$ cat config.mk
export PLATFORM = asap7
export DESIGN_NAME = sr_latch_driver
export DESIGN_NICKNAME = d
export VERILOG_FILES = /design/src/rtl/sr_latch_driver.sv
export SDC_FILE = /design/constraint.sdc
export NUM_CORES = 1
export LEC_CHECK = 0
export ABC_CLOCK_PERIOD_IN_PS = 460
export BUFFER_PORTS_ARGS = -buffer_cell BUFx4_ASAP7_75t_R
export CORE_ASPECT_RATIO = 1.4
export CORE_MARGIN = 2
export CORE_UTILIZATION = 56
export CORNER = WC
export DETAILED_ROUTE_END_ITERATION = 10
export GPL_ROUTABILITY_DRIVEN = 1
export PLACE_DENSITY = 0.8
export SLEW_MARGIN = 10
export SYNTH_ARGS = -nofsm -noshare
export SYNTH_HDL_FRONTEND = slang
export SYNTH_SLANG_ARGS = --single-unit
$ cat constraint.sdc
# times in ps, capacitances in fF
create_clock -name clk -period 460 [get_ports clk]
set_input_delay 92 -clock clk [delete_from_list [all_inputs] [get_ports clk]]
set_output_delay 92 -clock clk [all_outputs]
set_load 5 [all_outputs]
$ cat src/rtl/sr_latch_driver.sv
// -----------------------------------------------------------------------------
// sr_latch_driver
//   Drives timed S/R pulses into an external cross-coupled NOR SR latch and
//   reads Q/Qn back through a 2-flop synchroniser. Each command produces one
//   response carrying the settled Q and a pass/fail code.
//
// Ports
//   clk, rst_n           clock, asynchronous active-low reset
//   cmd_valid/cmd_ready  command handshake (ready only while idle)
//   cmd_op               00 READ, 01 SET, 10 RESET, 11 TOGGLE
//   q_in, qn_in          asynchronous latch outputs
//   s_out, r_out         registered latch drives (never both high)
//   rsp_valid/rsp_ready  response handshake, response held until consumed
//   rsp_q, rsp_err       sampled Q; 00 OK, 01 MISMATCH, 10 INVALID
//   busy                 high whenever not idle
//   err_count            saturating count of non-OK responses
// -----------------------------------------------------------------------------
module sr_latch_driver #(
  parameter int unsigned PULSE_CYC  = 4,
  parameter int unsigned SETTLE_CYC = 3,
  parameter int unsigned CNT_W      = 8
) (
  input  logic             clk,
  input  logic             rst_n,
  input  logic             cmd_valid,
  output logic             cmd_ready,
  input  logic [1:0]       cmd_op,
  input  logic             q_in,
  input  logic             qn_in,
  output logic             s_out,
  output logic             r_out,
  output logic             rsp_valid,
  input  logic             rsp_ready,
  output logic             rsp_q,
  output logic [1:0]       rsp_err,
  output logic             busy,
  output logic [CNT_W-1:0] err_count
);

  localparam int unsigned MAX_CYC = (PULSE_CYC > SETTLE_CYC) ? PULSE_CYC : SETTLE_CYC;
  localparam int unsigned TMR_W   = (MAX_CYC > 1) ? $clog2(MAX_CYC) : 1;

  localparam logic [2:0] S_IDLE   = 3'd0;
  localparam logic [2:0] S_PULSE  = 3'd1;
  localparam logic [2:0] S_SETTLE = 3'd2;
  localparam logic [2:0] S_CHECK  = 3'd3;
  localparam logic [2:0] S_RESP   = 3'd4;

  localparam logic [1:0] OP_READ   = 2'b00;
  localparam logic [1:0] OP_SET    = 2'b01;
  localparam logic [1:0] OP_RESET  = 2'b10;
  localparam logic [1:0] OP_TOGGLE = 2'b11;

  localparam logic [1:0] ERR_OK       = 2'b00;
  localparam logic [1:0] ERR_MISMATCH = 2'b01;
  localparam logic [1:0] ERR_INVALID  = 2'b10;

  logic [2:0]       r_state, w_state_nxt;
  logic [TMR_W-1:0] r_tmr, w_tmr_nxt;
  logic             r_exp, w_exp_nxt;
  logic             r_q_meta, r_q_sync, r_qn_meta, r_qn_sync;
  logic             r_s, w_s_nxt;
  logic             r_r, w_r_nxt;
  logic             r_rsp_valid, w_rsp_valid_nxt;
  logic             r_rsp_q, w_rsp_q_nxt;
  logic [1:0]       r_rsp_err, w_rsp_err_nxt;
  logic [CNT_W-1:0] r_err_count, w_err_count_nxt;
  logic             r_cmd_ready, w_cmd_ready_nxt;
  logic             r_busy, w_busy_nxt;
  logic [1:0]       w_chk_err;

  // Next-state, timer, response and registered-output decode
  always_comb begin
    w_state_nxt     = r_state;
    w_tmr_nxt       = r_tmr;
    w_exp_nxt       = r_exp;
    w_rsp_valid_nxt = r_rsp_valid;
    w_rsp_q_nxt     = r_rsp_q;
    w_rsp_err_nxt   = r_rsp_err;
    w_err_count_nxt = r_err_count;
    w_chk_err       = ERR_OK;

    case (r_state)
      S_IDLE: begin
        if (cmd_valid && r_cmd_ready) begin
          w_state_nxt = S_PULSE;
          w_tmr_nxt   = TMR_W'(PULSE_CYC - 1);
          case (cmd_op)
            OP_READ: begin
              // READ skips the pulse; expected value is the current Q
              w_exp_nxt   = r_q_sync;
              w_state_nxt = S_SETTLE;
              w_tmr_nxt   = TMR_W'(SETTLE_CYC - 1);
            end
            OP_SET:    w_exp_nxt = 1'b1;
            OP_RESET:  w_exp_nxt = 1'b0;
            OP_TOGGLE: w_exp_nxt = ~r_q_sync;
            default:   w_exp_nxt = r_exp;
          endcase
        end
      end
      S_PULSE: begin
        if (r_tmr == '0) begin
          w_state_nxt = S_SETTLE;
          w_tmr_nxt   = TMR_W'(SETTLE_CYC - 1);
        end else begin
          w_tmr_nxt = r_tmr - TMR_W'(1);
        end
      end
      S_SETTLE: begin
        if (r_tmr == '0) w_state_nxt = S_CHECK;
        else             w_tmr_nxt   = r_tmr - TMR_W'(1);
      end
      S_CHECK: begin
        // Q==Qn means the latch is in a forbidden/metastable condition
        if (r_q_sync == r_qn_sync)  w_chk_err = ERR_INVALID;
        else if (r_q_sync != r_exp) w_chk_err = ERR_MISMATCH;
        else                        w_chk_err = ERR_OK;
        w_rsp_valid_nxt = 1'b1;
        w_rsp_q_nxt     = r_q_sync;
        w_rsp_err_nxt   = w_chk_err;
        if ((w_chk_err != ERR_OK) && !(&r_err_count))
          w_err_count_nxt = r_err_count + CNT_W'(1);
        w_state_nxt = S_RESP;
      end
      S_RESP: begin
        if (rsp_ready) begin
          w_rsp_valid_nxt = 1'b0;
          w_state_nxt     = S_IDLE;
        end
      end
      default: w_state_nxt = S_IDLE;
    endcase

    // Drives follow the next state so they are registered yet aligned with it
    w_s_nxt         = (w_state_nxt == S_PULSE) &&  w_exp_nxt;
    w_r_nxt         = (w_state_nxt == S_PULSE) && !w_exp_nxt;
    w_cmd_ready_nxt = (w_state_nxt == S_IDLE);
    w_busy_nxt      = (w_state_nxt != S_IDLE);
  end

  // State, synchroniser and output registers
  always_ff @(posedge clk or negedge rst_n) begin
    if (!rst_n) begin
      r_state     <= S_IDLE;
      r_tmr       <= '0;
      r_exp       <= 1'b0;
      r_q_meta    <= 1'b0;
      r_q_sync    <= 1'b0;
      r_qn_meta   <= 1'b0;
      r_qn_sync   <= 1'b0;
      r_s         <= 1'b0;
      r_r         <= 1'b0;
      r_rsp_valid <= 1'b0;
      r_rsp_q     <= 1'b0;
      r_rsp_err   <= ERR_OK;
      r_err_count <= '0;
      r_cmd_ready <= 1'b1;
      r_busy      <= 1'b0;
    end else begin
      r_state     <= w_state_nxt;
      r_tmr       <= w_tmr_nxt;
      r_exp       <= w_exp_nxt;
      r_q_meta    <= q_in;
      r_q_sync    <= r_q_meta;
      r_qn_meta   <= qn_in;
      r_qn_sync   <= r_qn_meta;
      r_s         <= w_s_nxt;
      r_r         <= w_r_nxt;
      r_rsp_valid <= w_rsp_valid_nxt;
      r_rsp_q     <= w_rsp_q_nxt;
      r_rsp_err   <= w_rsp_err_nxt;
      r_err_count <= w_err_count_nxt;
      r_cmd_ready <= w_cmd_ready_nxt;
      r_busy      <= w_busy_nxt;
    end
  end

  assign cmd_ready = r_cmd_ready;
  assign s_out     = r_s;
  assign r_out     = r_r;
  assign rsp_valid = r_rsp_valid;
  assign rsp_q     = r_rsp_q;
  assign rsp_err   = r_rsp_err;
  assign busy      = r_busy;
  assign err_count = r_err_count;

endmodule

# After elaboration in Yosys (flattened, before gate mapping)
# Cells that the tools add are included.
# word_totals
inputBits	8
elab_cells	68
reg_bits	26
# op_classes
n_eq_ne	13
n_bitwise	1
n_mux	19
n_reduce_logical	18
add_sub_neg	2
# ops
op	n
case mux 3 bit (5 select lines)	1
2-to-1 mux 2 bit	6
2-to-1 mux 3 bit	4
adder 8 x 1 -> 8 bit (second input constant)	1
AND reduction 8 bit	1
equality test 3 x 1 -> 1 bit (second input constant)	2
equality test 3 x 2 -> 1 bit (second input constant)	2
zero test 3 bit	2
!= test 2 bit (second input constant)	3
case mux 2 bit (3 select lines)	1
nonzero test 3 bit	2
2-to-1 mux 1 bit	5
equality test 2 bit (second input constant)	2
logical AND 1 bit	4
zero test 2 bit	2
case mux 1 bit (4 select lines)	1
AND reduction 2 bit	2
nonzero test 2 bit	2
equality test 3 bit (second input constant)	1
AND reduction 3 bit	1
equality test 2 x 1 -> 1 bit (second input constant)	1
zero test 1 bit	2
case mux 1 bit (2 select lines)	1
subtractor 2 x 1 -> 2 bit (second input constant)	1
other kinds (3)	3

# Longest topological paths before layout
# Gate-level depths: netlist of run 1.
# logic_depth
ltp_word	7
ltp_mapped	6

# Worst setup path before layout of run 1
# No wires, ideal clock.
# synth_path
path_kind	register to register
from	register r_state[0]
to	register r_err_count[3] (netlist: err_count[3])
setup_time_ps	39.4
arrival_time_ps	319.8
slack_ps	100.9
stages_incl_launch_ff	6
cell_sequence	DFFASRHQNx1 -> NOR2x2 -> OA211x2 -> AND2x2 -> OA211x2 -> XNOR2x1
# synth_via
elab_chain_cells	2
# synth_rtl
item	line_no	text
from (decl)	58	logic [2:0] r_state, w_state_nxt;
from (signal assigned)	161	r_state <= w_state_nxt;
equality test 3 x 2 -> 1 bit	83	case (r_state)
AND reduction 2 bit (no source line)	--	
to (signal assigned)	173	r_err_count <= w_err_count_nxt;
to (decl)	67	logic [CNT_W-1:0] r_err_count, w_err_count_nxt;
# No other way between the ends.
# A chain may end at the register's enable or synchronous reset.

# Final worst setup path of run 1
# layout_path
from	register r_q_sync
to	register r_err_count[7] (netlist: err_count[7])
# layout_via
elab_chain_cells	7
# layout_rtl
item	line_no	text
from (decl)	61	logic r_q_meta, r_q_sync, r_qn_meta, r_qn_sync;
from (signal assigned)	165	r_q_sync <= r_q_meta;
!= test 1 bit	117	else if (r_q_sync != r_exp) w_chk_err = ERR_MISMATCH;
2-to-1 mux 1 bit	117	
2-to-1 mux 2 bit *	116	if (r_q_sync == r_qn_sync) w_chk_err = ERR_INVALID;
2-to-1 mux 2 bit *	83	
nonzero test 2 bit *	122	if ((w_chk_err != ERR_OK) && !(&r_err_count))
logical AND 1 bit *	122	
AND reduction 2 bit (no source line) *	--	
# Every way passes the cells marked *; elsewhere a longest branch is shown, timed or not. The select of a mux whose other input is x is not followed.

==> flow_summary_export.csv, run 1 <==
group,metric,value,unit
sta,fmax,2560,MHz
yosys,netlist.area_leader.share,50.6,%
detailed_routing,wirelength,340,microns
sta,final_hold_viol_count,0,
sta,holdWs,16.9,ps
sta,finalWorstSetupSlack,69.2,ps
final_layout,finish.net_count,195,
global_routing,grt_first_pass_wirelength,559,microns
pwr,powerDensity,8950,nW/um^2
clock_network,clkLatencyLatePin,74,ps
pwr,ir_drop,0.00336,V
critical_path,startpoint_type,"register",
min_path,min_from,"q_in",
clock_network,cts_root_buf,"BUFx2",
die,dieArea,98.6,sq um
yosys,ys_types,29,
yosys,synth_compound_area_share,15.7,%
detailed_routing,wl_m2,107,microns
detailed_routing,wl_per_cell,1.44,microns
sta,max-slew-margin-rel,64.7,%
critical_path,crit_type,"reg2reg",
sta,period_share,84.9,%
critical_path,crit_required,502,ps
die,initial_core_util,58.7,%
die,die_height,11.0,microns
sta,final.min_clock_period,391,ps
final_layout,syn2layout_area_growth,25.7,%
detailed_routing,drtPass1Iterations,4,
placement,dp_slack,83.0,ps
detailed_routing,routed-wl-m4,37,microns
final_layout,register_area,9.86,sq um
detailed_routing,vias_per_cell,5.48,
detailed_routing,dr_wl_m3,190,microns
status,status,"completed",
sta,slew_violations,0,
clock_network,cts_setup_buffers,0,
pwr,power.internal,0.131,mW
clock_network,postCtsResizedCells,0,
critical_path,cp.arrival,433,ps
detailed_routing,first_iter_violations,26,
detailed_routing,top_layer,"M5",
yosys,ys_seq_area_share,50.6,%
min_path,hp-class,"in2reg",
pwr,leakage,244,nW
die,die_w,8.98,microns
pwr,combPwrFrac,50.6,%
critical_path,reg2reg_from,"r_q_sync$_DFF_PN0_",
global_routing,gr-total-overflow,0,
sta,finClkSkew,8.39,ps
yosys,synth.cell_area,19.5,sq um
placement,numPortBuffers,23,
detailed_routing,vias,1293,
clock_network,clock_sinks,26,
yosys,yosys.area.top_type,"DFFASRHQNx1",
die,core-area,33.2,sq um
pwr,swShare,40.0,%
yosys,synth_ff_type,"DFFASRHQNx1",
sta,setup_violations,0,
yosys,synthAdderAreaFrac,0,%
detailed_routing,antenna_left,0,
placement,place_area,24.1,sq um
pwr,p_sw,0.0875,mW
placement,hpwlAfterDp,280,microns
critical_path,critPathLaunch,"r_q_sync$_DFF_PN0_",
yosys,synthCells,136,
clock_network,numCtsBuffers,3,
yosys,synth.area.top_cells,"DFFASRHQNx1 51%, INVx1 6.7%, NOR2x1 4.0%",
die,rows,25,
final_layout,final_layout_size_suffix_gt1_share,30.1,%
critical_path,crit_path_end_kind,"register",
yosys,postSynthAreaPerCell,0.143,sq um
yosys,synth_comb_area_leader,"simple AND/OR/NAND/NOR gates",
clock_network,tritoncts,"done",
global_routing,grt_start_max_net_pins,27,
yosys,yosys.area_share.simple,22.2,%
final_layout,antennaDiodeCount,0,
clock_network,cts.path.max_buffers,2,
global_routing,grt.total_usage,4.27,%
final_layout,fin_area,24.5,sq um
yosys,post-synth-top-count-cell,"INVx1",
critical_path,cp_max_fo,8,
yosys,ys_warn_count,1,
yosys,synth-seq-cells,26,
sta,tightest_slew,113,ps
yosys,synth-xor-area-share,2.62,%
final_layout,fill_cells,181,
final_layout,multi_input_area,7.89,sq um
clock_network,holdBufCountCts,0,
global_routing,grt_pass1_vias,1264,
yosys,synth_async_sr_flop_share,100,%
die,num_io_pins,24,
pwr,seq_power_share,37.7,%
sta,setup-tns-final,0,ps
clock_network,htree_levels,1,
detailed_routing,drc,0,
clock_network,clk_pin_slew,65,ps
pwr,pwr-share-clk,11.7,%
placement,gp_congestion,0.536,
yosys,synth_common_cells,"30 x INVx1, 26 x DFFASRHQNx1, 9 x NOR2x1, 8 x AO21x1",
sta,rsz0062_at_grt,"false",
final_layout,fin_util,73.8,%
run,cap_violations,0,
final timing paths:
kind                                            end  slack (ps)  depth (start not counted)
max                        err_count[7]$_DFFE_PN0P_          69                          5
min reg2reg                     r_qn_sync$_DFF_PN0_          69                          1
max in group asynchronous       cmd_ready$_DFF_PN1_         374                          1
max reg2reg                err_count[7]$_DFFE_PN0P_          69                          5
min                              r_q_meta$_DFF_PN0_          17                          1
min in group asynchronous  err_count[1]$_DFFE_PN0P_          19                          1
per-layer routing:
layer / vias up / track usage (%)
M2: 721 / 7.76
M3: 55 / 9.71
M6: 0 / 0
M5: 0 / 0.857
M7: - / 0
M4: 10 / 2.10
M1: 507 / -
worst max-delay path: stages, from the launching register on:
cell	delay (ps)
DFFASRHQNx1	147
NAND2x1	39
OA211x2	52
NAND2x2	26
OR4x1	72
OAI21x1	22
placed cells by master (no fill, tap or decap), types with 2 or more instances in the layout:
master | netlist | routed
NOR2x1 | 9 | 9
INVx1 | 30 | 30
OA21x2 | 5 | 5
XNOR2x1 | 2 | 2
AND2x2 | 7 | 7
AND5x1 | 2 | 2
OAI21x1 | 2 | 2
AOI21x1 | 4 | 4
AO22x1 | 2 | 2
AND3x1 | 2 | 2
OR4x1 | 3 | 3
OR3x1 | 7 | 7
TIEHIx1 | 1 | 26
NAND2x1 | 4 | 4
BUFx2 | 1 | 4
BUFx4 | 0 | 23
NOR2x2 | 2 | 2
AO21x1 | 8 | 8
DFFASRHQNx1 | 26 | 26
OR2x2 | 5 | 5
OA211x2 | 4 | 4
logic make-up (layout without fill, tap and decap cells):
group	Yosys count	after routing
buffers and inverters	33	58
AND/OR/NAND/NOR	45	45
AO/OA/AOI/OAI	28	28
XOR/XNOR	3	3
other	1	26
flip-flops	26	26
registers in the layout (all words and copies together), names as in the netlist, 2 cells and up:
signal and count:
r_tmr 2, rsp_err 2, r_state 3, err_count 8
power groups by stage:
stage / logic [mW] / registers [mW] / clock network (mW)
floorplan: 0.0879 / 0.0813 / 0
global placement: 0.109 / 0.0835 / 0
detailed placement: 0.111 / 0.0838 / 0
CTS: 0.111 / 0.0824 / 0.0261
global route: 0.116 / 0.0838 / 0.0278
finish: 0.111 / 0.0825 / 0.0257
final cells by class:
| class | count | area share (%) |
|---|---|---|
| clock buffer | 4 | 1.61 |
| inverter | 30 | 5.36 |
| multi-input combinational | 76 | 32.2 |
| sequential | 26 | 40.3 |
| tap | 50 | 5.96 |
| tie | 26 | 4.65 |
| timing repair buffer | 24 | 9.89 |
stage by stage:
step	total power [mW]	std cells
floorplan	0.169	161
CTS	0.220	236
global route	0.227	236
finish	0.219	236
detailed placement	0.195	232
global placement	0.193	232
No activity file was read; power rests on OpenSTA's default activity.
==> run 2, diff against run 1 <==
ABC_CLOCK_PERIOD_IN_PS = 410   (was 460)
clock period = 410 ps   (was 460 ps; I/O delays follow)
==> run 2 against run 1 <==
Wire length fell by 0.88%; sequential power up 11%; total power grew 13%; critical endpoint is now err_count[6]; largest power group unchanged.
==> flow_summary_export.csv, run 2 (synthesis results as in run 1) <==
group,metric,value,unit
final_layout,antennaDiodeCount,0,
sta,tightest_slew,93.7,ps
clock_network,tritoncts,"done",
die,core-area,33.2,sq um
critical_path,reg2reg_from,"r_state[0]$_DFF_PN0_",
critical_path,crit_path_end_kind,"primary output",
pwr,ir_drop,0.00331,V
clock_network,numCtsBuffers,3,
clock_network,cts.path.max_buffers,2,
final_layout,fill_cells,170,
status,status,"completed",
sta,finClkSkew,7.29,ps
clock_network,cts_setup_buffers,0,
placement,gp_congestion,0.520,
detailed_routing,antenna_left,0,
die,rows,25,
clock_network,clk_pin_slew,64,ps
sta,setup_violations,0,
final_layout,final_cell_mix,"30 x INVx1, 26 x DFFASRHQNx1, 26 x TIEHIx1, 23 x BUFx4, 10 x BUFx2",
global_routing,grt_first_pass_wirelength,566,microns
critical_path,cp_max_fo,4,
sta,setup-tns-final,0,ps
critical_path,crit_required,328,ps
final_layout,final_layout_size_suffix_gt1_share,32.3,%
placement,numPortBuffers,23,
detailed_routing,wirelength,337,microns
placement,placed_cells,236,
detailed_routing,first_iter_violations,13,
clock_network,clkLatencyLatePin,73,ps
detailed_routing,drc,0,
clock_network,htree_levels,1,
sta,fmax,2660,MHz
final_layout,finish.net_count,201,
sta,slew_violations,0,
critical_path,cp.arrival,294,ps
final_layout,stdcell_count,242,
min_path,hp-class,"in2async",
detailed_routing,drtPass1Iterations,2,
final_layout,mostFrequentLayoutCell,"INVx1",
critical_path,startpoint_type,"register",
global_routing,grt.total_usage,4.36,%
global_routing,grt_start_max_net_pins,27,
sta,final.min_clock_period,376,ps
sta,max-slew-margin-rel,70.7,%
final_layout,largest_register_ffs,8,
final_layout,syn2layout_area_growth,27.9,%
placement,hpwlAfterDp,283,microns
die,die_w,8.98,microns
critical_path,ff2ff_setup_slack,37,ps
sta,holdWs,10.8,ps
critical_path,rr_worst_depth,5,
die,initial_core_util,58.7,%
clock_network,clock_sinks,26,
die,dieArea,98.6,sq um
clock_network,cts_root_buf,"BUFx2",
die,die_height,11.0,microns
detailed_routing,vias_per_cell,5.41,
global_routing,grt_pass1_vias,1248,
critical_path,crit_type,"reg2out",
critical_path,r2r-end,"err_count[3]$_DFFE_PN0P_",
detailed_routing,wl_per_cell,1.39,microns
pwr,leakage,251,nW
die,num_io_pins,24,
sta,rsz0062_at_grt,"false",
pwr,powerDensity,9930,nW/um^2
sta,final_hold_viol_count,0,
sta,period_share,91.6,%
detailed_routing,vias,1310,
global_routing,gr-total-overflow,0,
run,cap_violations,0,
==> run 2: layer usage <==
metal	vias to the layer above	global-route usage, %	wire [microns]
M1	520	-	-
M2	704	8.49	108
M3	75	9.29	181
M4	11	2.23	41
M5	0	1.02	5
M6	0	0	0
M7	-	0	0
==> run 2: repair_timing <==
item	4_1_cts	5_1_grt
endpoints found under the hold margin	0	2
hold buffers	0	2
endpoints found under the setup margin	0	0
gates resized for setup	0	0
==> run 2: layout make-up <==
cell class / count / area, sq um / share of cell area [%]
inverters: 30 / 1.31 / 5.27
well taps: 50 / 1.46 / 5.85
tie cells: 26 / 1.14 / 4.57
clock buffers: 4 / 0.394 / 1.58
flip-flops and latches: 26 / 9.86 / 39.6
repair buffers: 30 / 2.86 / 11.5
multi-input cells: 76 / 7.89 / 31.7
==> run 2: worst max-delay path by stage <==
stage                                         from                  endpoint  slack, ps
after global placement        r_state[0]$_DFF_PN0_  err_count[3]$_DFFE_PN0P_         42
after detailed placement      r_state[0]$_DFF_PN0_  err_count[3]$_DFFE_PN0P_         40
after CTS                 err_count[6]$_DFFE_PN0P_              err_count[6]         33
after floorplan               r_state[0]$_DFF_PN0_  err_count[3]$_DFFE_PN0P_         51
after global routing      err_count[6]$_DFFE_PN0P_              err_count[6]         19
final                     err_count[6]$_DFFE_PN0P_              err_count[6]         34
==> run 2: per-stage QoR <==
step	total power [mW]	util, %	instance area [sq um]	setup WS (ps)
2_1_floorplan	0.190	-	20.6	50.9
3_3_place_gp	0.218	73.5	24.4	42.4
3_5_place_dp	0.220	73.5	24.4	40.3
4_1_cts	0.248	74.6	24.8	32.6
5_1_grt	0.257	75.1	24.9	19.3
6_report	0.247	75.1	24.9	34.3
==> run 2: critical path, cell delays in order, from the launching register on <==
cell,delay [ps]
DFFASRHQNx1,105
BUFx2,48
INVx1,22
BUFx4,46
==> run 2: power by group <==
group | internal (mW) | switching [mW]
sequential | 0.0764 | 0.0152
combinational | 0.0596 | 0.0669
clock | 0.0123 | 0.0165
==> run 3, diff against run 2 <==
CAP_MARGIN = 20   (was not set)
GPL_TIMING_DRIVEN = 0   (was not set)
==> run 3 against run 2 <==
Wire length rose by 0.89%; clock power down 25%; combinational power hardly changed; non-clock buffer count shrank 4; sequential cell count did not move; sequential power hardly changed; die area did not move; largest cell class unchanged.
==> flow_summary_export.csv, run 3 (synthesis results as in run 1) <==
group,metric,value,unit
detailed_routing,drtPass1Iterations,2,
die,num_io_pins,24,
critical_path,ff2ff_setup_slack,19,ps
run,cap_violations,0,
die,core-area,33.2,sq um
critical_path,crit_path_end_kind,"register",
critical_path,reg2reg_from,"r_state[0]$_DFF_PN0_",
global_routing,grtUsagem2,8.07,%
clock_network,postCtsResizedCells,0,
detailed_routing,vias_per_cell,5.49,
critical_path,cp_num_cells,5,
detailed_routing,wl_per_cell,1.43,microns
detailed_routing,wirelength,340,microns
critical_path,cp_top_family,"compound AO/OA/AOI/OAI gates",
sta,finClkSkew,6.96,ps
clock_network,tritoncts,"done",
clock_network,clk_pin_slew,61,ps
critical_path,cp_max_fo,5,
critical_path,crit_required,453,ps
die,dieArea,98.6,sq um
sta,final.min_clock_period,391,ps
global_routing,grt.m4_usage,2.19,%
sta,final_hold_viol_count,0,
placement,gp_congestion,0.527,
pwr,leakage,247,nW
global_routing,grt_start_max_net_pins,27,
final_layout,mostFrequentLayoutCell,"INVx1",
sta,period_share,95.3,%
global_routing,grt.busiest_layer,"M3",
global_routing,grt_pass1_vias,1284,
critical_path,rr_worst_depth,5,
critical_path,critPathLaunch,"r_state[0]$_DFF_PN0_",
final_layout,largest_register_ffs,8,
clock_network,holdBufCountCts,0,
critical_path,crit_chain,"NOR2x2 > OA211x2 > AND2x2 > OA211x2 > XNOR2x1",
die,die_w,8.98,microns
sta,tightest_slew,99.7,ps
die,die_height,11.0,microns
detailed_routing,drc,0,
global_routing,grt_use_m3,9.65,%
critical_path,r2r-end,"err_count[3]$_DFFE_PN0P_",
critical_path,crit_path_max_incr_delay,129,ps
pwr,powerDensity,9860,nW/um^2
clock_network,cts.path.max_buffers,2,
die,rows,25,
sta,rsz0062_at_grt,"false",
placement,numPortBuffers,23,
pwr,ir_drop,0.00346,V
clock_network,clock_sinks,26,
clock_network,numCtsBuffers,3,
clock_network,htree_levels,1,
placement,dp_slack,28.9,ps
clock_network,cts_root_buf,"BUFx2",
detailed_routing,antenna_left,0,
placement,hpwlAfterDp,278,microns
clock_network,cts_setup_buffers,0,
detailed_routing,first_iter_violations,14,
final_layout,finish.net_count,197,
min_path,hp-class,"in2async",
critical_path,crit_path_frequent_cell,"OA211x2",
final_layout,final_layout_size_suffix_gt1_share,30.5,%
global_routing,grt.total_usage,4.37,%
sta,fmax,2560,MHz
critical_path,crit_type,"reg2reg",
critical_path,cp-endpoint,"err_count[3]$_DFFE_PN0P_",
final_layout,antennaDiodeCount,0,
critical_path,slowest_stage,"DFFASRHQNx1",
sta,finalWorstSetupSlack,19.4,ps
global_routing,grt_first_pass_wirelength,571,microns
critical_path,cp.arrival,433,ps
sta,setup_violations,0,
final_layout,final_cell_mix,"30 x INVx1, 26 x DFFASRHQNx1, 26 x TIEHIx1, 23 x BUFx4, 9 x NOR2x1",
global_routing,gr-total-overflow,0,
critical_path,crit_buf_inv,0,
detailed_routing,vias,1302,
sta,setup-tns-final,0,ps
status,status,"completed",
clock_network,clkLatencyLatePin,72,ps
sta,max-slew-margin-rel,68.9,%
die,initial_core_util,58.7,%
sta,slew_violations,0,
critical_path,startpoint_type,"register",
final_layout,syn2layout_area_growth,26.3,%
==> run 3: how the worst min path moves through the flow <==
stage / cells past startpoint / to
6_report: 1 / err_count[1]$_DFFE_PN0P_
5_1_grt: 1 / r_q_meta$_DFF_PN0_
4_1_cts: 1 / r_q_meta$_DFF_PN0_
3_5_place_dp: 1 / r_qn_sync$_DFF_PN0_
3_3_place_gp: 1 / r_q_sync$_DFF_PN0_
2_1_floorplan: 0 / cmd_ready$_DFF_PN1_
==> run 3: where the power goes <==
group | internal (mW) | switching, mW | total, mW | leakage (nW)
registers | 0.0764 | 0.0153 | 0.0917 | 58.2
logic | 0.0616 | 0.0672 | 0.129 | 186
clock network | 0.00596 | 0.0157 | 0.0216 | 2.83
==> run 3: layout make-up <==
cell class                      count  area [sq um]
Buffer                              3         0.365
Clock buffer                        3         0.219
Fill cell                         188          8.59
Inverter                           30          1.31
Multi-Input combinational cell     76          7.89
Sequential cell                    26          9.86
Tap cell                           50          1.46
Tie cell                           26          1.14
Timing Repair Buffer               23          2.35
==> run 3: metal layers <==
metal	vias to the layer above	wire length, microns
M2	719	110
M6	0	0
M7	-	0
M4	12	37
M1	511	-
M3	58	187
M5	2	5
==> run 3: per-stage QoR <==
stage | instances | area (sq um) | total power, mW | utilization (%) | hold slack, ps
after floorplan | 161 | 20.6 | 0.190 | - | 39.2
after global routing | 237 | 24.6 | 0.252 | 74.1 | 1.62
after detailed placement | 234 | 24.4 | 0.222 | 73.5 | 68.6
final | 237 | 24.6 | 0.242 | 74.1 | 9.99
after CTS | 237 | 24.6 | 0.244 | 74.1 | 8.42
after global placement | 234 | 24.4 | 0.220 | 73.5 | 68.1
==> run 3: worst reg2reg max path: cells and delay by family (launching register included) <==
kind,cells,stage delay (ps)
XOR/XNOR,1,20
AND/OR/NAND/NOR,2,82
AO/OA/AOI/OAI,2,130
flip-flops,1,129
